===== src/rtl/pattern_scheduler.sv =====
// pattern_scheduler: picks the bitwise test pattern and key mask for the video
// generator. Inputs are synchronised and debounced; manual and automatic change
// requests are merged; changes are committed only on a vblank rising edge.
module pattern_scheduler #(
  parameter int NUM_PATTERNS    = 5,
  parameter int DEBOUNCE_CYCLES = 250000,
  parameter int AUTO_TICKS      = 4
) (
  input  logic       clk,
  input  logic       reset,
  input  logic [8:0] key,
  input  logic       next_btn,
  input  logic       auto_en,
  input  logic       auto_tick,
  input  logic       vblank,
  output logic [2:0] pattern_sel,
  output logic [8:0] key_mask,
  output logic       pending,
  output logic       update
);

  localparam int CW = $clog2(DEBOUNCE_CYCLES);
  localparam int TW = $clog2(AUTO_TICKS + 1);
  localparam logic [CW-1:0] CNT_MAX  = CW'(DEBOUNCE_CYCLES - 1);
  localparam logic [TW-1:0] TICK_MAX = TW'(AUTO_TICKS - 1);
  localparam logic [2:0]    PAT_MAX  = 3'(NUM_PATTERNS - 1);

  typedef enum logic [1:0] {IDLE, WAIT, APPLY} state_t;

  state_t        state;
  logic [8:0]    key_s1, key_s2, key_cand, key_stable, key_stable_q;
  logic          btn_s1, btn_s2, btn_cand, btn_stable, btn_stable_q;
  logic [CW-1:0] key_cnt, btn_cnt;
  logic [TW-1:0] tick_cnt;
  logic          vblank_q;
  logic          adv_pend, key_pend;

  logic key_req, adv_req, auto_req, adv_any, any_req, frame_edge;

  assign key_req    = key_stable != key_stable_q;
  assign adv_req    = btn_stable & ~btn_stable_q;
  assign auto_req   = auto_en & auto_tick & (tick_cnt == TICK_MAX);
  assign adv_any    = adv_req | auto_req;
  assign any_req    = adv_any | key_req;
  assign frame_edge = vblank & ~vblank_q;

  // Two-flop synchronisers for the asynchronous switch and button inputs
  always_ff @(posedge clk or posedge reset) begin
    if (reset) begin
      key_s1 <= '0; key_s2 <= '0;
      btn_s1 <= 1'b0; btn_s2 <= 1'b0;
    end else begin
      key_s1 <= key;    key_s2 <= key_s1;
      btn_s1 <= next_btn; btn_s2 <= btn_s1;
    end
  end

  // Key debouncer: the candidate must hold for DEBOUNCE_CYCLES before it is accepted
  always_ff @(posedge clk or posedge reset) begin
    if (reset) begin
      key_cand <= '0; key_cnt <= '0; key_stable <= '0;
    end else begin
      if (key_s2 != key_cand) begin
        key_cand <= key_s2;
        key_cnt  <= '0;
      end else if (key_cnt != CNT_MAX) begin
        key_cnt <= key_cnt + 1'b1;
      end
      if (key_cnt == CNT_MAX && key_cand != key_stable) key_stable <= key_cand;
    end
  end

  // Button debouncer, same scheme as the key path
  always_ff @(posedge clk or posedge reset) begin
    if (reset) begin
      btn_cand <= 1'b0; btn_cnt <= '0; btn_stable <= 1'b0;
    end else begin
      if (btn_s2 != btn_cand) begin
        btn_cand <= btn_s2;
        btn_cnt  <= '0;
      end else if (btn_cnt != CNT_MAX) begin
        btn_cnt <= btn_cnt + 1'b1;
      end
      if (btn_cnt == CNT_MAX && btn_cand != btn_stable) btn_stable <= btn_cand;
    end
  end

  // Delayed copies used for change / rising-edge detection
  always_ff @(posedge clk or posedge reset) begin
    if (reset) begin
      key_stable_q <= '0; btn_stable_q <= 1'b0; vblank_q <= 1'b0;
    end else begin
      key_stable_q <= key_stable;
      btn_stable_q <= btn_stable;
      vblank_q     <= vblank;
    end
  end

  // Tempo divider: counts ticks only while auto mode is enabled
  always_ff @(posedge clk or posedge reset) begin
    if (reset)              tick_cnt <= '0;
    else if (!auto_en)      tick_cnt <= '0;
    else if (auto_tick)     tick_cnt <= (tick_cnt == TICK_MAX) ? '0 : tick_cnt + 1'b1;
  end

  // Request arbitration and frame-synchronous commit
  always_ff @(posedge clk or posedge reset) begin
    if (reset) begin
      state       <= IDLE;
      adv_pend    <= 1'b0;
      key_pend    <= 1'b0;
      pattern_sel <= '0;
      key_mask    <= '0;
      pending     <= 1'b0;
      update      <= 1'b0;
    end else begin
      update <= 1'b0;
      case (state)
        IDLE: begin
          // a request in a frame_edge cycle still waits for the next frame
          if (any_req) begin
            state    <= WAIT;
            pending  <= 1'b1;
            adv_pend <= adv_any;
            key_pend <= key_req;
          end
        end
        WAIT: begin
          adv_pend <= adv_pend | adv_any;
          key_pend <= key_pend | key_req;
          if (frame_edge) state <= APPLY;
        end
        APPLY: begin
          if (adv_pend) pattern_sel <= (pattern_sel == PAT_MAX) ? 3'd0 : pattern_sel + 3'd1;
          if (key_pend) key_mask <= key_stable;
          update   <= 1'b1;
          // requests arriving during the commit are kept for the next frame
          adv_pend <= adv_any;
          key_pend <= key_req;
          pending  <= any_req;
          state    <= any_req ? WAIT : IDLE;
        end
        default: state <= IDLE;
      endcase
    end
  end

endmodule


===== config.mk =====
export PLATFORM = asap7
export DESIGN_NAME = pattern_scheduler
export DESIGN_NICKNAME = d
export VERILOG_FILES = /design/src/rtl/pattern_scheduler.sv
export SDC_FILE = /design/constraint.sdc
export NUM_CORES = 1
export LEC_CHECK = 0
export BUFFER_PORTS_ARGS = -buffer_cell BUFx2_ASAP7_75t_R
export CAP_MARGIN = 10
export CORE_MARGIN = 0.75
export CORE_UTILIZATION = 50
export CORNER = TC
export CTS_BUF_LIST = BUFx4_ASAP7_75t_R BUFx8_ASAP7_75t_R
export CTS_CLUSTER_DIAMETER = 8
export DETAILED_ROUTE_END_ITERATION = 6
export GPL_TIMING_DRIVEN = 1
export HOLD_SLACK_MARGIN = 6.0
export PLACE_DENSITY_LB_ADDON = 0.08
export SKIP_CTS_REPAIR_TIMING = 1
export SLEW_MARGIN = 5
export SYNTH_ARGS = -nofsm -noshare
export SYNTH_HDL_FRONTEND = slang
export SYNTH_SLANG_ARGS = --single-unit

===== constraint.sdc =====
# times in ps, capacitances in fF
create_clock -name clk -period 570 [get_ports clk]
set_clock_uncertainty 5 [all_clocks]
set_input_delay 85.5 -clock clk [delete_from_list [all_inputs] [get_ports clk]]
set_output_delay 85.5 -clock clk [all_outputs]
set_load 0.5 [all_outputs]

### Word-level counts from Yosys, hierarchy flattened

Cells that the tools add are included.

* reduce and logical (&&, ||, !) cells: 12
* muxes and demuxes: 19
* bitwise gates (word level): 10
* equal/unequal tests: 16
* add/sub/neg operators: 4

Operators with widths (count)
* $mux 18: 4
* $add 18x1->18 const B: 2
* $eq 18x18->1 const B: 2
* $ne 18x18->1 const B: 2
* $ne 9x9->1: 3
* $mux 3: 4
* $reduce_and 2->1: 5
* $add 3x1->3 const B: 2
* $pmux 1 s3: 2
* $pmux 2 s3: 1
* $reduce_bool 2->1: 3
* $mux 1: 5
* $and 1x1->1: 4
* $mux 2: 2
* $ne 2x2->1 const B: 2
* $or 1x1->1: 4
* $eq 3x2->1 const B: 1
* $eq 3x3->1 const B: 1
* $reduce_bool 3->1: 1
* $eq 2x1->1 const B: 1
* $eq 2x2->1 const B: 1
* $logic_and 1x1->1: 2
* $logic_not 2->1: 1
* $ne 1x1->1: 2
* other kinds (3): 4

* logic and storage cells: 82
* output and inout bits: 14
* register bits after elaboration: 108

### Logic depth before layout (Yosys ltp)

Gate-level depths: netlist (run 1).

* word-level depth: 6
* gate-level depth with buffers: 6
* depth with buffers taken out: 5

### Worst setup path before layout (run 1)

Ideal clock, no wire load.

* kind: flip-flop to flip-flop
* start point: register btn_cnt[0]
* end point: register btn_cnt[15]
* cell stages (with the launch flop): 7
* arrival time: 296.8 ps
* slack: 249.7 ps
* path through: DFFASRHQNx1 OR4x1 BUFx3 OR4x1 OR4x1 XOR2x2 AND2x4

* longest elaborated chain between the ends: 3
* elaborated cells on any way between the ends: 5
* classes of those cells: add/sub: 1; eq/ne: 1; mux: 2; reduce/logical: 1

RTL lines
* from (decl): RTL line 33 `logic [CW-1:0] key_cnt, btn_cnt;`
* from (signal assigned): RTL line 82 `btn_cnt <= btn_cnt + 1'b1;`
* $add 18x1->18: RTL line 82
* $mux 18: RTL line 81 `end else if (btn_cnt != CNT_MAX) begin`
* $mux 18: RTL line 78 `if (btn_s2 != btn_cand) begin`

Several ways; a longest one is shown, not always the timed one. The select of a mux whose other input is x is not followed.
A chain may end at the register's enable or synchronous reset.

### Final worst setup path (run 1)

Ends and elaborated chain as after synthesis.

==> results of run 1 <==
cell type report:
class | instances | area share [%]
Multi-Input combinational cell | 222 | 30.4
Inverter | 59 | 3.29
Clock inverter | 6 | 0.587
Sequential cell | 108 | 51.5
Clock buffer | 10 | 1.38
Tie cell | 108 | 5.95
Tap cell | 86 | 3.16
Timing Repair Buffer | 39 | 3.67
power groups by stage:
stage,logic [mW],clock network [mW],registers (mW)
final,0.0604,0.111,0.186
after floorplan,0.0444,0,0.188
after detailed placement,0.0599,0,0.192
after CTS,0.0601,0.114,0.187
after global routing,0.0651,0.120,0.188
after global placement,0.0590,0,0.191
worst min path at each step:
stage / from / to / slack (ps) / cells after the start
after floorplan: btn_s1$_DFF_PP0_ / btn_s2$_DFF_PP0_ / 42 / 1
after detailed placement: key_s1[2]$_DFF_PP0_ / key_s2[2]$_DFF_PP0_ / 42 / 1
after global routing: vblank / vblank_q$_DFF_PP0_ / 9 / 1
after CTS: next_btn / btn_s1$_DFF_PP0_ / 7 / 1
final: vblank / vblank_q$_DFF_PP0_ / 14 / 1
after global placement: key_s1[3]$_DFF_PP0_ / key_s2[3]$_DFF_PP0_ / 42 / 1
state kept, by name, summed over array words and instances, names as in the netlist, 2 cells and up:
name	flops
key_cand	9
btn_cnt	18
key_stable_q	9
key_s2	9
key_stable	9
key_cnt	18
pattern_sel	3
state	2
key_s1	9
key_mask	9
tick_cnt	3
cells in the mapped netlist:
master       number
AND2x2            7
AND2x4            2
AND3x1           25
AND3x2            1
AND4x1           10
AND5x1            2
AO21x1            4
AOI211x1          1
AOI21x1          14
BUFx2             7
BUFx3             1
DFFASRHQNx1     108
INVx1            59
NAND2x1          27
NAND3x1           2
NOR2x1            8
NOR3x1            1
OA211x2           4
OA21x2           21
OAI21x1           7
OAI22x1           2
OR2x2             9
OR3x1            26
OR4x1             7
OR5x1             5
TIEHIx1           1
XNOR2x1           1
XNOR2x2          32
XOR2x2            4
cells by family after synthesis:
kind of cell,synth area share [%]
AO/OA/AOI/OAI,8.60
XOR/XNOR,8.70
buffers and inverters,4.65
flip-flops,59.9
other,0.0640
AND/OR/NAND/NOR,18.1
critical path: cells and delay by family (launching register included):
kind / cells / cell delay (ps)
xor+xnor: 1 / 39
simple gates: 4 / 201
flops: 1 / 84
per-layer routing:
layer / track usage (%) / up-vias / wire length, um
M7: 0 / - / 0
M6: 0 / 0 / 0
M5: 2.84 / 0 / 23
M4: 1.84 / 22 / 38
M3: 13.8 / 118 / 478
M2: 15.8 / 2225 / 380
M1: - / 1487 / -
==> metrics.md, run 1 <==
| Metric | Value |
|---|---|
| R2R Path End | btn_cnt[15]$_DFFE_PP0P_ |
| Synth Instances | 398 |
| First-pass GRT wire length | 1570 um |
| Start point of the critical path | btn_cnt[0]$_DFFE_PP0P_ |
| DRT antenna net count | 0 |
| Final cell count without fillers | 638 |
| Final net count | 562 |
| Least-Margin Pin Slew | 248 ps |
| Setup WS post-layout | 223 ps |
| Setup Crit Path Kind | flop to flop |
| Leak Pwr | 49.5 nW |
| Register area | 40.9 sq um |
| Final Cell Area | 79.4 sq um |
| R2R depth | 5 |
| PwrDens | 4500 mW/mm^2 |
| Starting Density | 50.5% |
| Worst Setup End Kind | flop |
| Placed inst area | 77.1 sq um |
| Setup crit end | btn_cnt[15]$_DFFE_PP0P_ |
| Post-synth top area share | 59.9% |
| TritonCTS Sinks | 108 |
| Status | completed |
| Crit-path cells | OR4x1, OR4x1, OR4x1, XOR2x2, AND2x4 |
| CTS Buf Count | 9 |
| Switching part of the total power | 31.9% |
| Yosys warning count | 1 |
| Clock Path Buffers | 2 |
| CTS tree | done |
| Synthesized area | 68.3 sq um |
| Max Cap Viol | 0 |
| Tmin final | 347 ps |
| R2r startpoint | btn_cnt[0]$_DFFE_PP0P_ |
| Crit path launch type | flop |
| Fillers | 725 |
| Worst-path clk slew | 29 ps |
| Detail Placement HPWL | 671 um |
| Clock group share of total power | 31.0% |
| Yosys reg bits | 108 |
| Worst VDD drop | 1540 uV |
| Slew headroom | 22.5% |
| 1st-iter DRT viols | 67 |
| Crit-path max FO | 8 |
| Layout area overhead | 16.2% |
| Vias in the first global route | 3547 |
| Gr ovfl total | 0 |
| Via count | 3852 |
| Clk Latency, worst-skew pair | 66 ps |
| Seq/Total Area, Yosys | 59.9% |
| Most frequent CP cell | OR4x1 |
| FMAX | 2880 MHz |
| Total placed cells including tap cells | 612 |
| Flop pwr share | 52.1% |
| Power, Total | 0.358 mW |
| Worst path required time | 615 ps |
| Post-synth top area cell | DFFASRHQNx1 |
| Number of cell rows | 43 |
| # diodes | 0 |
| Internal power | 0.243 mW |
| Via-per-instance ratio | 6.04 |
| Hold WS | 14.4 ps |
| NetSw | 0.114 mW |
| Comb power frac | 16.9% |
| Die area | 174 sq um |
| H-tree depth | 3 |
| Pre-antenna DRT Iters | 4 |
| Final Hold Vio Count | 0 |
| Die Ht | 13.2 um |
| Total track usage | 6.94% |
| Area of the multi-input gates | 24.2 sq um |
| Post-layout util | 58.7% |
| Period Utilization, post-route | 60.9% |
| Setup_tns | 0 ps |
| Pre-CTS setup slack | 230 ps |
| Slowest CP cell | DFFASRHQNx1 |
| Hold crit path type | input port to flop |
| Chip width | 13.2 um |
| Share of post-route cells with drive strength above 1 | 24.6% |
| RSZ-0062 raised after global routing | false |
| Drt total wl | 921 um |
| Final-report setup violation count | 0 |
| Boundary Pins | 29 |
| Reg-to-reg slack, setup | 223 ps |
| Drt drc | 0 |
| Arrival time worst endpoint | 392 ps |
| Clock Root Buffer | BUFx4 |
| Mean Syn Cell Area | 0.172 sq um |
| Slew Viols, Final | 0 |
| Synth area leaders | DFFASRHQNx1, XNOR2x2, INVx1 |
| Most frequent cells in the layout | DFFASRHQNx1, TIEHIx1, INVx1 |
| CORE AREA | 135 sq um |
| CP max stage delay | 84 ps |
| Yosys cell types | 29 |
| Wire length per cell | 1.44 um |
| Port bufs | 28 |
| Largest net degree at the start of global routing | 79 |
| Gpl congestion | 0.510 |
Power figures use the tool's default switching activity.
==> run 2, diff against run 1 <==
==> constraint.sdc (replaced) <==
# times in ps, capacitances in fF
create_clock -name clk -period 305 [get_ports clk]
set_clock_uncertainty 5 [all_clocks]
set_input_delay 45.75 -clock clk [delete_from_list [all_inputs] [get_ports clk]]
set_output_delay 45.75 -clock clk [all_outputs]
set_load 0.5 [all_outputs]
==> metrics.md, run 2 (synthesis results as in run 1) <==
| Metric | Value |
|---|---|
| Status | completed |
| Least-Margin Pin Slew | 149 ps |
| R2r startpoint | btn_cnt[6]$_DFFE_PP0P_ |
| Setup Crit Path Kind | flop to flop |
| FMAX | 3370 MHz |
| Worst VDD drop | 2840 uV |
| Reg-to-reg slack, setup | 9 ps |
| CTS Buf Count | 9 |
| M3 Resource Use GR | 14.9% |
| R2R Path End | btn_cnt[14]$_DFFE_PP0P_ |
| Clock Root Buffer | BUFx4 |
| Slew headroom | 53.4% |
| Most frequent cells in the layout | DFFASRHQNx1, TIEHIx1, BUFx2 |
| Crit-path max FO | 4 |
| Die area | 174 sq um |
| Largest regs | btn_cnt x18, key_cnt x18 |
| Most frequent CP cell | OR4x1 |
| 1st-iter DRT viols | 67 |
| Placed inst area | 79.4 sq um |
| Final Hold Vio Count | 0 |
| Global routing usage on M4 | 1.73% |
| Worst Setup End Kind | flop |
| H-tree depth | 3 |
| Port bufs | 28 |
| Chip width | 13.2 um |
| M2 GRT Util | 16.3% |
| R2R depth | 6 |
| Vias in the first global route | 3717 |
| Crit-path cells | OR4x1, OR4x1, BUFx3, OR3x1, NAND2x1, AND3x1 |
| Internal power | 0.453 mW |
| Final Cell Area | 83.4 sq um |
| Slew Viols, Final | 0 |
| NetSw | 0.217 mW |
| Gpl congestion | 0.539 |
| # diodes | 0 |
| Via count | 4084 |
| Die Ht | 13.2 um |
| Clock Path Buffers | 2 |
| TritonCTS Sinks | 108 |
| Most used routing layer | M2 |
| Comb power frac | 19.4% |
| Via-per-instance ratio | 5.94 |
| Hold crit path type | input port to asynchronous set/reset pin |
| Clock group share of total power | 29.5% |
| Tmin final | 296 ps |
| CP max stage delay | 75 ps |
| Largest net degree at the start of global routing | 45 |
| Starting Density | 50.5% |
| Drt drc | 0 |
| Worst path required time | 349 ps |
| Detail Placement HPWL | 730 um |
| Gr ovfl total | 0 |
| Fillers | 710 |
| Period Utilization, post-route | 97.1% |
| DRT antenna net count | 0 |
| Arrival time worst endpoint | 340 ps |
| Leak Pwr | 55.8 nW |
| Setup_tns | 0 ps |
| Pre-antenna DRT Iters | 3 |
| First-pass GRT wire length | 1660 um |
| CORE AREA | 135 sq um |
| Clk Latency, worst-skew pair | 67 ps |
| RSZ-0062 raised after global routing | false |
| PwrDens | 8030 mW/mm^2 |
| Share of post-route cells with drive strength above 1 | 30.9% |
| Total track usage | 7.27% |
| Boundary Pins | 29 |
| Worst-path clk slew | 31 ps |
| Layout area overhead | 22.1% |
| Wire length per cell | 1.43 um |
| Switching part of the total power | 32.3% |
| Final-report setup violation count | 0 |
| CTS tree | done |
| Final net count | 613 |
| Slowest CP cell | DFFASRHQNx1 |
| Crit path launch type | flop |
| Drt total wl | 987 um |
| Number of cell rows | 43 |
| Flop pwr share | 51.1% |
| Max Cap Viol | 0 |
[run 2: changes by cell type in the layout (fill, tap and decap cells not counted), sizes merged]
| cell | previous run | this run |
|---|---|---|
| BUF | 49 | 99 |
[run 2: routing by layer]
metal	wire length, um	part of all wire [%]
M2	384	39
M3	523	53
M4	54	5.5
M5	25	2.5
M6	0	0
M7	0	0
[run 2: layout make-up]
type                    count  area [sq um]  area share [%]
well taps                  86          2.51            3.01
repair buffers             90          7.06            8.46
tie cells                 108          4.72            5.66
flip-flops and latches    108          40.9            49.1
clock buffers               9         0.919            1.10
inverters                  59          2.61            3.13
clock inverters             6         0.496           0.594
multi-input cells         222          24.2            29.0
[run 2: per-stage QoR]
stage	total power, mW	utilization [%]	std cells	setup WS [ps]	hold WS, ps
6_report	0.670	61.6	688	8.70	8.37
3_5_place_dp	0.475	58.6	637	14.9	42.0
2_1_floorplan	0.435	-	505	-14.5	30.4
4_1_cts	0.670	59.7	652	11.3	-33.4
5_1_grt	0.699	61.6	688	3.37	8.06
3_3_place_gp	0.473	58.6	637	18.8	41.8
[run 2: worst max-delay path, delay by kind of cell, from the launching register on]
| family | cells | cell delay (ps) |
|---|---|---|
| DFF | 1 | 75 |
| buffers and inverters | 1 | 26 |
| and+or+nand+nor | 5 | 172 |
[run 2: worst max path at each step]
stage	end	slack [ps]	cells past startpoint	from
2_1_floorplan	btn_cnt[15]$_DFFE_PP0P_	-14	6	btn_cnt[0]$_DFFE_PP0P_
3_3_place_gp	btn_cnt[15]$_DFFE_PP0P_	19	5	btn_cnt[6]$_DFFE_PP0P_
3_5_place_dp	btn_cnt[15]$_DFFE_PP0P_	15	5	btn_cnt[6]$_DFFE_PP0P_
4_1_cts	btn_cnt[14]$_DFFE_PP0P_	11	6	btn_cnt[6]$_DFFE_PP0P_
5_1_grt	key_cnt[17]$_DFFE_PP0P_	3	5	key_cnt[0]$_DFFE_PP0P_
6_report	btn_cnt[14]$_DFFE_PP0P_	9	6	btn_cnt[6]$_DFFE_PP0P_
[run 2: power groups by stage]
stage,clock network [mW],registers [mW],logic [mW]
6_report,0.198,0.342,0.130
5_1_grt,0.215,0.344,0.140
4_1_cts,0.204,0.342,0.124
3_5_place_dp,0,0.352,0.123
3_3_place_gp,0,0.351,0.121
2_1_floorplan,0,0.352,0.0831
==> run 3, diff against run 2 <==
--- a/config.mk
+++ b/config.mk
@@ -8,7 +8,7 @@
 export BUFFER_PORTS_ARGS = -buffer_cell BUFx2_ASAP7_75t_R
 export CAP_MARGIN = 10
 export CORE_MARGIN = 0.75
-export CORE_UTILIZATION = 50
+export CORE_UTILIZATION = 55
 export CORNER = TC
 export CTS_BUF_LIST = BUFx4_ASAP7_75t_R BUFx8_ASAP7_75t_R
 export CTS_CLUSTER_DIAMETER = 8
==> metrics.md, run 3 (synthesis results as in run 1) <==
| Metric | Value |
|---|---|
| Area of the multi-input gates | 24.2 sq um |
| PwrDens | 8240 mW/mm^2 |
| Worst Setup End Kind | flop |
| Total track usage | 7.83% |
| WHS Path Cells | 4 |
| CTS tree | done |
| Clk Latency, worst-skew pair | 68 ps |
| FMAX | 3340 MHz |
| R2R depth | 5 |
| Boundary Pins | 29 |
| Total placed cells including tap cells | 633 |
| Crit path launch type | flop |
| Status | completed |
| Least-Margin Pin Slew | 107 ps |
| Final Hold Vio Count | 0 |
| Die Ht | 12.6 um |
| Drt drc | 0 |
| 1st-iter DRT viols | 108 |
| Setup WS post-layout | 5.89 ps |
| Worst VDD drop | 5880 uV |
| Worst Path Buf+Inv | 0 |
| R2r startpoint | btn_cnt[2]$_DFFE_PP0P_ |
| Hold crit path type | input port to flop |
| Crit-path cells | OR4x1, OR4x1, OR4x1, XOR2x2, AND2x4 |
| Largest regs | btn_cnt x18, key_cnt x18 |
| Crit path max-delay family | simple AND/OR/NAND/NOR gates |
| Origin of the worst min-delay path | auto_tick |
| Drt total wl | 981 um |
| Pre-antenna DRT Iters | 4 |
| H-tree depth | 3 |
| Detail Placement HPWL | 712 um |
| # diodes | 0 |
| Clock Path Buffers | 2 |
| Port bufs | 28 |
| CP max stage delay | 71 ps |
| Fillers | 606 |
| Slew Viols, Final | 0 |
| Largest net degree at the start of global routing | 83 |
| Leak Pwr | 56.7 nW |
| Starting Density | 55.5% |
| CTS Buf Count | 9 |
| Period Utilization, post-route | 98.1% |
| Max Cap Viol | 0 |
| Pre-CTS setup slack | 14.7 ps |
| Setup_tns | 0 ps |
| First-pass GRT wire length | 1660 um |
| Die area | 160 sq um |
| Final net count | 615 |
| Chip width | 12.6 um |
| Crit-path max FO | 5 |
| Worst-path clk slew | 33 ps |
| Slowest CP cell | DFFASRHQNx1 |
| Arrival time worst endpoint | 346 ps |
| Wire length per cell | 1.43 um |
| Share of post-route cells with drive strength above 1 | 31.2% |
| Via count | 4127 |
| Gpl congestion | 0.570 |
| Tmin final | 299 ps |
| Final cell count without fillers | 687 |
| Reg-to-reg slack, setup | 6 ps |
| Hold Path Sink | tick_cnt[1]$_DFFE_PP0P_ |
| Layout area overhead | 23.4% |
| Slew headroom | 66.5% |
| Clock Root Buffer | BUFx4 |
| M2 wire length | 363 um |
| Via-per-instance ratio | 6.01 |
| CORE AREA | 123 sq um |
| Number of cell rows | 41 |
| Final-report setup violation count | 0 |
| M3 WL post-DR | 540 um |
| R2R Path End | btn_cnt[15]$_DFFE_PP0P_ |
| Most frequent cells in the layout | DFFASRHQNx1, TIEHIx1, BUFx2 |
| Setup Crit Path Kind | flop to flop |
| Register area | 40.9 sq um |
| DRT antenna net count | 0 |
| TritonCTS Sinks | 108 |
| Gr ovfl total | 0 |
| Post-layout util | 68.5% |
| Most frequent CP cell | OR4x1 |
| RSZ-0062 raised after global routing | false |
| Routed wl M4 | 54 um |
| Vias in the first global route | 3852 |
| Worst path required time | 352 ps |
[run 3: changes by cell type in the layout (fill, tap and decap cells not counted), sizes merged]
cell,change
CKINVDC,+3
BUF,+2
INV,-2
[run 3: worst max path at each step]
stage	end	cells past startpoint	startpoint
floorplan	btn_cnt[15]$_DFFE_PP0P_	6	btn_cnt[0]$_DFFE_PP0P_
global placement	btn_cnt[15]$_DFFE_PP0P_	5	btn_cnt[2]$_DFFE_PP0P_
detailed placement	btn_cnt[15]$_DFFE_PP0P_	5	btn_cnt[2]$_DFFE_PP0P_
CTS	btn_cnt[15]$_DFFE_PP0P_	5	btn_cnt[2]$_DFFE_PP0P_
global route	btn_cnt[15]$_DFFE_PP0P_	5	btn_cnt[2]$_DFFE_PP0P_
finish	btn_cnt[15]$_DFFE_PP0P_	5	btn_cnt[2]$_DFFE_PP0P_
[run 3: report_power, final]
part	internal [mW]	switching [mW]
combinational	0.0664	0.0627
sequential	0.323	0.0185
clock	0.0706	0.154
total	0.460	0.235
[run 3: worst reg2reg max path, stage delays in order (launching register included)]
cell and delay, ps:
DFFASRHQNx1 71, OR4x1 54, OR4x1 49, OR4x1 46
XOR2x2 40, AND2x4 18
[run 3: cell type report]
type	instances	share of cell area (%)
clock buffer	9	1.09
tap	82	2.83
timing repair buffer	92	8.54
sequential	108	48.5
multi-input combinational	222	28.7
tie	108	5.60
inverter	59	3.09
clock inverter	7	1.64
[run 3: layer usage]
| layer | vias to the layer above | track usage (%) | part of all wire (%) |
|---|---|---|---|
| M1 | 1593 | - | - |
| M6 | 0 | 0 | 0 |
| M4 | 22 | 1.74 | 5.5 |
| M3 | 146 | 16.7 | 55 |
| M7 | - | 0 | 0 |
| M2 | 2366 | 17.2 | 37 |
| M5 | 0 | 2.90 | 2.3 |
[run 3: through the flow]
stage          cell area, sq um  hold slack (ps)  power [mW]
2_1_floorplan              73.0             30.4       0.435
3_3_place_gp               79.3             41.7       0.471
3_5_place_dp               79.3             41.9       0.474
4_1_cts                    81.6            -35.5       0.693
5_1_grt                    84.3             6.66       0.723
6_report                   84.3             9.15       0.695
